===== src/rtl/scoreboard_ctrl.sv =====
// Score/lives controller for the brick-smash scoreboard: per-player BCD scores,
// lives with extra-life award, round-robin player rotation and a persistent high score.
module scoreboard_ctrl #(
  parameter int NUM_PLAYERS = 2,
  parameter int DIGITS      = 4,
  parameter int START_LIVES = 3,
  parameter int LIVES_W     = 4,
  parameter int EXTRA_DIGIT = 3
) (
  input  logic                            clk,
  input  logic                            reset,
  input  logic                            new_game,
  input  logic                            add_valid,
  input  logic [3:0]                      add_pts,
  output logic                            add_ready,
  input  logic                            ball_lost,
  output logic [1:0]                      player,
  output logic [NUM_PLAYERS*DIGITS*4-1:0] scores,
  output logic [NUM_PLAYERS*LIVES_W-1:0]  lives,
  output logic [DIGITS*4-1:0]             hi_score,
  output logic                            busy,
  output logic                            game_over
);

  localparam int PW = (NUM_PLAYERS > 1) ? $clog2(NUM_PLAYERS) : 1;
  localparam int DW = (DIGITS > 1) ? $clog2(DIGITS) : 1;
  localparam bit EXTRA_EN  = (EXTRA_DIGIT > 0) && (EXTRA_DIGIT < DIGITS);
  localparam int EXTRA_IDX = (EXTRA_DIGIT > 0) ? EXTRA_DIGIT - 1 : 0;
  localparam logic [LIVES_W-1:0] LIVES_INIT = LIVES_W'(START_LIVES);

  typedef enum logic [2:0] {IDLE, ADD, LOSE, HISCAN, OVER} state_t;

  state_t                                state_q, state_nx;
  logic [NUM_PLAYERS-1:0][DIGITS-1:0][3:0] score_q;
  logic [NUM_PLAYERS-1:0][LIVES_W-1:0]   lives_q, lives_dec;
  logic [DIGITS*4-1:0]                   hi_q;
  logic [PW-1:0]                         player_q, scan_q, next_player, cand;
  logic [DW-1:0]                         idx_q;
  logic [3:0]                            pts_q, cur_digit, addend, new_digit;
  logic [4:0]                            sum;
  logic carry_q, pending_q, busy_q, over_q;
  logic carry_nx, add_last, top_ovf, extra_life, all_dead, found, scan_last;

  // One BCD digit per ADD cycle; digit 0 takes the points, higher digits the carry.
  always_comb begin
    cur_digit  = score_q[player_q][idx_q];
    addend     = (idx_q == '0) ? pts_q : {3'b000, carry_q};
    sum        = {1'b0, cur_digit} + {1'b0, addend};
    carry_nx   = (sum > 5'd9);
    new_digit  = carry_nx ? 4'(sum - 5'd10) : sum[3:0];
    add_last   = !carry_nx || (idx_q == DW'(DIGITS - 1));
    top_ovf    = carry_nx && (idx_q == DW'(DIGITS - 1));
    extra_life = EXTRA_EN && carry_nx && (idx_q == DW'(EXTRA_IDX));
    scan_last  = (scan_q == PW'(NUM_PLAYERS - 1));
  end

  // Rotation looks at lives after this LOSE's decrement, starting one past the
  // current player and wrapping back to it last.
  always_comb begin
    lives_dec = lives_q;
    if (lives_q[player_q] != '0)
      lives_dec[player_q] = lives_q[player_q] - 1'b1;
    found       = 1'b0;
    cand        = '0;
    next_player = player_q;
    for (int unsigned k = 1; k <= NUM_PLAYERS; k++) begin
      cand = PW'((32'(player_q) + k) % NUM_PLAYERS);
      if (!found && lives_dec[cand] != '0) begin
        found       = 1'b1;
        next_player = cand;
      end
    end
    all_dead = !found;
  end

  always_comb begin
    state_nx = state_q;
    if (new_game) begin
      state_nx = IDLE;
    end else begin
      case (state_q)
        IDLE:    if (ball_lost || pending_q) state_nx = LOSE;
                 else if (add_valid)         state_nx = ADD;
        ADD:     if (add_last) state_nx = (pending_q || ball_lost) ? LOSE : IDLE;
        LOSE:    state_nx = all_dead ? HISCAN : IDLE;
        HISCAN:  if (scan_last) state_nx = OVER;
        default: state_nx = state_q;
      endcase
    end
  end

  always_ff @(posedge clk or negedge reset) begin
    if (!reset) begin
      state_q   <= IDLE;
      score_q   <= '0;
      lives_q   <= {NUM_PLAYERS{LIVES_INIT}};
      hi_q      <= '0;
      player_q  <= '0;
      scan_q    <= '0;
      idx_q     <= '0;
      pts_q     <= '0;
      carry_q   <= 1'b0;
      pending_q <= 1'b0;
      busy_q    <= 1'b0;
      over_q    <= 1'b0;
    end else begin
      state_q <= state_nx;
      busy_q  <= (state_nx != IDLE);
      over_q  <= (state_nx == OVER);
      if (new_game) begin
        score_q   <= '0;
        lives_q   <= {NUM_PLAYERS{LIVES_INIT}};
        player_q  <= '0;
        pending_q <= 1'b0;
      end else begin
        case (state_q)
          IDLE: if (!(ball_lost || pending_q) && add_valid) begin
            pts_q   <= (add_pts > 4'd9) ? 4'd9 : add_pts;
            idx_q   <= '0;
            carry_q <= 1'b0;
          end
          ADD: begin
            score_q[player_q][idx_q] <= new_digit;
            if (top_ovf) score_q[player_q] <= {DIGITS{4'd9}};
            carry_q <= carry_nx;
            idx_q   <= idx_q + 1'b1;
            if (extra_life && lives_q[player_q] != '1)
              lives_q[player_q] <= lives_q[player_q] + 1'b1;
            if (ball_lost) pending_q <= 1'b1;
          end
          LOSE: begin
            pending_q <= 1'b0;
            lives_q   <= lives_dec;
            scan_q    <= '0;
            if (!all_dead) player_q <= next_player;
          end
          HISCAN: begin
            if (score_q[scan_q] > hi_q) hi_q <= score_q[scan_q];
            scan_q <= scan_q + 1'b1;
          end
          default: ;
        endcase
      end
    end
  end

  assign add_ready = (state_q == IDLE) && !pending_q;
  assign player    = 2'(player_q);
  assign scores    = score_q;
  assign lives     = lives_q;
  assign hi_score  = hi_q;
  assign busy      = busy_q;
  assign game_over = over_q;

endmodule


===== config.mk =====
export PLATFORM = ihp-sg13g2
export DESIGN_NAME = scoreboard_ctrl
export DESIGN_NICKNAME = d
export VERILOG_FILES = /design/src/rtl/scoreboard_ctrl.sv
export SDC_FILE = /design/constraint.sdc
export NUM_CORES = 1
export LEC_CHECK = 0
export BUFFER_PORTS_ARGS = -buffer_cell sg13g2_buf_2
export CAP_MARGIN = 15
export CORE_ASPECT_RATIO = 2
export CORE_MARGIN = 25
export CORE_UTILIZATION = 40
export CTS_CLUSTER_DIAMETER = 40
export DETAILED_ROUTE_END_ITERATION = 10
export SLEW_MARGIN = 40
export SYNTH_ARGS = -nofsm -noshare
export SYNTH_HDL_FRONTEND = slang
export SYNTH_SLANG_ARGS = --single-unit

===== constraint.sdc =====
create_clock -name clk -period 5.76 [get_ports clk]
set_input_delay 0.288 -clock clk [delete_from_list [all_inputs] [get_ports clk]]
set_output_delay 0.288 -clock clk [all_outputs]
set_load 0.01 [all_outputs]

==> reports/results.ini, run 1 <==
[outcome]
status=complete, but fails checks
violations=max-fanout violations

[clock_tree]
clock_latency_ps=300
cts_root_buffer=buf_8
cts.htree.levels=4
numCtsBuffers=17
ctsLongestPathBuffers=2
post-cts-setup-buffers=0
holdBufCountCts=0
clkTransAtPathRegs_ps=30
cts_resized=0
cts_tree=done
clock_sinks=71

[timing]
slew_viol_final=0
hold_viol_final=0
skew_ps=6.299
fin_crit_sh=0.5006
final.min_clock_period_ps=2883
fanout_violations=1
worstMarginPinSlew_ps=467.4
rsz0062_at_grt=no
setup_viol=0
fmax_mhz=346.8
slew_headroom=0.8136
setup-tns-final_ps=0

[floorplanning]
core_sq_um=22460
initial_core_util=0.4061
die_h_microns=263.5
ioPinCount=70
die_w_microns=156.8
tapCellCount=0
die-area_sq_um=41310
num_rows=56

[final_layout]
fill_cells=1383
drive_above_1_share=0.1511
syn_to_final_growth_pct=11.36
n_antenna_cell=0
final_nets=677

[logic_synthesis]
synthCells=586
ys.flop_type=dfrbpq_1
synth_top_area_frac=0.3814
synth_comb_area_leader=simple AND/OR/NAND/NOR gates
ys_top_cells_by_area=dfrbpq_1 38%, mux2_1 7.4%, o21ai_1 5.7%
synth-simple-area-share=0.2398
synth_top_area_cell=dfrbpq_1
yosys_warnings=1
yosysUniqueCellTypes=43
ys_ff_latch=71
yosysSeqAreaShare=0.3814
avgSynthCellArea_sq_um=15.56
synth_fp_nets=595
synth_xor_area_frac=0.03820
synth_compound_area_frac=0.1496
synth_area_sq_um=9119
synth_mux_area_frac=0.09272

[grt]
grt_max_degree=17
gr-usage-all-layers=0.07423
grt_pass1_vias=4426
grt-ovfl-total=0
grt_pass1_wl_microns=33020
antenna_found_initial=0

[detailed_routing]
drtAntennaViolNets=0
drtPass1Iterations=5
vias=4877
wl_per_cell_microns=33.02
wl_microns=22290
remaining_drc_errors=0
drt_iter0_markers=346
viasPerCell=7.225

[worst_setup_path]
slowest_delay_ps=270
critPathMaxFanout=8
cpMostUsedCell=buf_1
start_kind=register
cpMaxStageDelayCell=nand4_1
path_class=register to register
worst_setup_path_end_kind=register
crit_required_ps=5920
crit_chain=buf_1 > buf_1 > mux2_1 > nand3_1 > nand4_1 > buf_1 > and3_1 > o21ai_1 > nand3_1 > a221oi_1 > buf_1 > nand2_1 > a21o_1 > a22oi_1
crit_arrival_ps=3050

[power]
leakagePower_uw=0.8181
internal_power_uw=1220
p_per_area_nw_per_um2=155.4
switchingPower_uw=356.8
seq_power_share=0.455
peakVddDrop_v=0.003665
clock_power_share=0.378
combPwrFrac=0.166
netSwitchingFraction=0.2262
total_power_uw=1578

[min_path]
worstHoldPathType=input pin to register

[placement]
gp_congestion=0.5272
dp_hpwl_microns=18060
portBuffers=68

[job]
maxCapViolations=0

[per-layer routing]
layer,GRT usage,wire length (microns),vias up
Metal1,-,-,2295
Metal2,0.2126,11850,2296
Metal3,0.08804,7977,284
Metal4,0.01121,2460,2
Metal5,0,5,-
[cells by family (layout without fill, tap and decap cells)]
| kind of cell | Yosys count | in the layout |
|---|---|---|
| AND/OR/NAND/NOR | 231 | 231 |
| AO/OA/AOI/OAI | 132 | 132 |
| buffers and inverters | 84 | 173 |
| flip-flops | 71 | 71 |
| multiplexers | 43 | 43 |
| XOR/XNOR | 24 | 24 |
| other | 1 | 1 |
[registers in the layout, indices dropped and copies added (netlist names)]
signal	count
pts_q	4
hi_score	16
lives	8
idx_q	2
scores	32
state_q	3
game_over	1
pending_q	1
player_q	1
carry_q	1
scan_last	1
busy	1
[area by class of cell]
cell class              count  area (sq um)  area share
multi-input cells         430          4745      0.4672
flip-flops and latches     71          3478      0.3425
repair buffers            110         921.7     0.09076
clock buffers              17         749.3     0.07379
inverters                  37         205.0     0.02019
clock inverters             9         48.99    0.004824
tie cells                   1         7.258   0.0007147
[placed cells by master (no fill, tap or decap), types with 2 or more instances in the layout]
cell type,count
a221oi_1,18
buf_1,42
or3_2,2
or2_1,5
and4_1,6
nor4_1,7
a22oi_1,10
nand2_1,31
xor2_1,5
buf_2,68
a21oi_1,34
and2_1,24
inv_1,44
mux2_2,3
and3_1,4
dfrbpq_1,71
nor2_2,3
nor2b_1,11
a21o_1,11
nor2_1,38
nand4_1,8
xnor2_1,19
mux2_1,37
nand3_1,22
a21oi_2,2
o21ai_1,57
nand2b_1,15
or4_1,2
nand3b_1,21
or3_1,2
mux4_1,3
nor3_1,25
inv_2,2
buf_16,16
[worst max-delay path: cells and delay by family (launching register included)]
kind	cells	cell delay, ps
AOI/OAI and AO/OA	4	630
DFF	1	220
muxes	1	210
and+or+nand+nor	5	840
buffers and inverters	4	840
[Yosys cell counts, types with 8 or more instances]
library cell  instances
nand2b_1             15
nor3_1               25
a221oi_1             18
xnor2_1              19
inv_1                35
a22oi_1              10
a21oi_1              34
buf_8                 8
a21o_1               11
dfrbpq_1             71
o21ai_1              57
nor2b_1              11
nand3_1              22
nand2_1              31
mux2_1               37
and2_1               24
buf_1                23
nand3b_1             21
nor2_1               38
nand4_1               8
[stage by stage]
stage | hold slack (ps) | setup WS [ps] | cells | utilization | instance area (sq um)
3_3_place_gp | 280.8 | 3045 | 649 | 0.4167 | 9357
4_1_cts | 156.0 | 2938 | 675 | 0.4522 | 10160
2_1_floorplan | 271.4 | 3827 | 586 | - | 9119
3_5_place_dp | 298.8 | 2949 | 649 | 0.4167 | 9357
6_report | 176.1 | 2877 | 675 | 0.4522 | 10160
5_1_grt | 152.7 | 2609 | 675 | 0.4522 | 10160
[power by group through the flow]
stage / Sequential (uW) / Clock (uW) / Combinational, uW
2_1_floorplan: 716 / 0 / 234
3_3_place_gp: 723 / 0 / 255
3_5_place_dp: 724 / 0 / 260
4_1_cts: 718 / 603 / 261
5_1_grt: 721 / 624 / 288
6_report: 718 / 597 / 263
[final timing paths]
| path | slack (ps) | from | end | cells past startpoint |
|---|---|---|---|---|
| worst max-delay path | 2880 | player_q$_DFFE_PN0P_ | lives[6]$_DFFE_PN0P_ | 14 |
| min in group asynchronous | 200 | reset | scores[31]$_DFFE_PN0P_ | 1 |
| worst min-delay path | 180 | add_pts[2] | pts_q[2]$_DFFE_PN0P_ | 3 |
| worst max register to register | 2880 | player_q$_DFFE_PN0P_ | lives[6]$_DFFE_PN0P_ | 14 |
| max in group asynchronous | 4650 | reset | scores[16]$_DFFE_PN0P_ | 5 |
| worst min register to register | 300 | pts_q[1]$_DFFE_PN0P_ | pts_q[1]$_DFFE_PN0P_ | 2 |
Power figures use the tool's default switching activity.
==> run 2: changes to the inputs <==
Clock period 5.76 ns to 2.8 ns, I/O delays scaled along.
==> reports/results.ini, run 2 (synthesized netlist as in run 1, its figures left out) <==
[outcome]
status=complete, but fails checks
violations=max-fanout violations

[worst_setup_path]
crit_family=simple AND/OR/NAND/NOR gates
crit_arrival_ps=2750  ; -300 ps
r2r_cells=11  ; -3
crit_chain=buf_1 > mux2_1 > nand3_1 > nand4_1 > xor2_1 > nand4_1 > and3_1 > o21ai_1 > a21o_1 > nand3b_1 > o21ai_1
critPathMaxFanout=8  ; unchanged
rrSetupSlack_ps=210  ; -2670 ps
path_class=register to register
path_depth=11  ; -3
worst_setup_path_end_kind=register
path_buf_inv=1  ; -3
slowest_delay_ps=360  ; +90 ps
start_kind=register
cpMaxStageDelayCell=nand4_1
crit_required_ps=2960  ; -2960 ps

[timing]
fmax_mhz=385.7  ; +11%
whs_ps=28.69  ; -147.4 ps
final.min_clock_period_ps=2592  ; -291.1 ps
fin_crit_sh=0.9259  ; +0.4253
fanout_violations=1  ; unchanged
worst_slack_ps=207.6  ; -2669 ps
setup-tns-final_ps=0  ; unchanged
rsz0062_at_grt=no
setup_viol=0  ; unchanged
hold_viol_final=0  ; unchanged
slew_viol_final=0  ; unchanged
skew_ps=8.622  ; +2.323 ps
slew_headroom=0.8031  ; -0.01051
worstMarginPinSlew_ps=493.8  ; +26.36 ps

[floorplanning]
ioPinCount=70  ; unchanged
core_sq_um=22460  ; unchanged
die_h_microns=263.5  ; unchanged
num_rows=56  ; unchanged
die_w_microns=156.8  ; unchanged
tapCellCount=0  ; unchanged
die-area_sq_um=41310  ; unchanged
initial_core_util=0.4061  ; unchanged

[clock_tree]
clock_latency_ps=300  ; about the same
numCtsBuffers=17  ; unchanged
clock_sinks=71  ; unchanged
clkTransAtPathRegs_ps=30  ; about the same
cts_root_buffer=buf_8
cts_tree=done
ctsLongestPathBuffers=2  ; unchanged
cts.htree.levels=4  ; unchanged
cts_resized=0  ; unchanged

[detailed_routing]
wl_metal2_microns=12030  ; +1.5%
drtAntennaViolNets=0  ; unchanged
wl_metal4_microns=2475  ; +0.61%
drt_iter0_markers=382  ; +10%
metal3_length_microns=7988  ; +0.14%
drtPass1Iterations=4  ; -1
highest_layer=Metal4
remaining_drc_errors=0  ; unchanged
vias=4883  ; +0.12%
viasPerCell=7.056  ; -2.3%
wl_per_cell_microns=32.51  ; -1.6%
wl_microns=22500  ; +0.92%

[final_layout]
mostFrequentLayoutCells=71 x dfrbpq_1, 70 x buf_2, 57 x o21ai_1
layout.cells.most_common=dfrbpq_1
final_nets=694  ; +2.5%
largest_reg_flops=32  ; unchanged
drive_above_1_share=0.1532  ; +0.002068
syn_to_final_growth_pct=13.11
n_antenna_cell=0  ; unchanged

[placement]
pre_cts_ws_ps=122.3  ; -2826 ps
gp_congestion=0.5351  ; +1.5%
dp_hpwl_microns=18370  ; +1.7%
portBuffers=68  ; unchanged

[grt]
grt_max_degree=17  ; unchanged
grt_pass1_vias=4502  ; +1.7%
grt-ovfl-total=0  ; unchanged
gr-usage-all-layers=0.07432  ; +0.00009712
antenna_found_initial=0  ; unchanged
grt_pass1_wl_microns=33040  ; about the same

[min_path]
hold-path-cell-count=3  ; unchanged
worstHoldPathType=input pin to register

[job]
maxCapViolations=0  ; unchanged

[power]
p_per_area_nw_per_um2=316.4  ; +100%
leakagePower_uw=0.8148  ; -0.40%
peakVddDrop_v=0.002990  ; -18%

-- run 2: changes by cell type in the layout (fill, tap and decap cells not counted) --
cell | previous run | this run
buf_1 | 42 | 53
buf_4 | 0 | 2
buf_2 | 68 | 70
dlygate4sd3_1 | 0 | 2
-- run 2: worst register-to-register path: cells and delay by family, from the launching register on --
family | cells | stage delay (ps)
DFF | 1 | 260
xor gates and xnor gates | 1 | 220
muxes | 1 | 210
buffers and inverters | 1 | 180
and+or+nand+nor | 5 | 920
AOI/OAI and AO/OA | 3 | 680
-- run 2: final timing paths --
path,from,to
max,player_q$_DFFE_PN0P_,scores[5]$_DFFE_PN0P_
min,add_pts[2],pts_q[2]$_DFFE_PN0P_
max reg2reg,player_q$_DFFE_PN0P_,scores[5]$_DFFE_PN0P_
min reg2reg,pending_q$_DFFE_PN0P_,pending_q$_DFFE_PN0P_
max in group asynchronous,reset,idx_q[0]$_DFFE_PN0P_
min in group asynchronous,reset,hi_score[15]$_DFFE_PN0P_
-- run 2: report_power, final --
group,switching (uW),internal [uW]
registers,38.3,1440
logic,343,218
clock network,363,864
total,744,2520
-- run 2: stage by stage --
step | util | cells | cell area, sq um | power [uW]
after floorplan | - | 586 | 9119 | 1954
after global placement | 0.4194 | 657 | 9419 | 2030
after detailed placement | 0.4194 | 657 | 9419 | 2039
after CTS | 0.4557 | 684 | 10230 | 3271
after global routing | 0.4594 | 692 | 10310 | 3372
final | 0.4594 | 692 | 10310 | 3264
-- run 2: layout make-up --
type                       instances  area, sq um
inverter                          37        205.0
multi-input combinational        430         4745
clock buffer                      17        749.3
tie                                1        7.258
fill                            1351        12140
timing repair buffer             127         1081
sequential                        71         3478
clock inverter                     9        48.99
-- run 2: repair_timing --
item                                    4_1_cts  5_1_grt
hold buffers                                  1        1
setup buffers                                 0        7
hold endpoints to repair                      3        1
endpoints found under the setup margin        0        7
-- run 2: per-layer routing --
layer   vias up  track usage
Metal1     2339            -
Metal2     2277       0.2104
Metal3      267      0.08951
Metal4        0      0.01198
Metal5        -            0
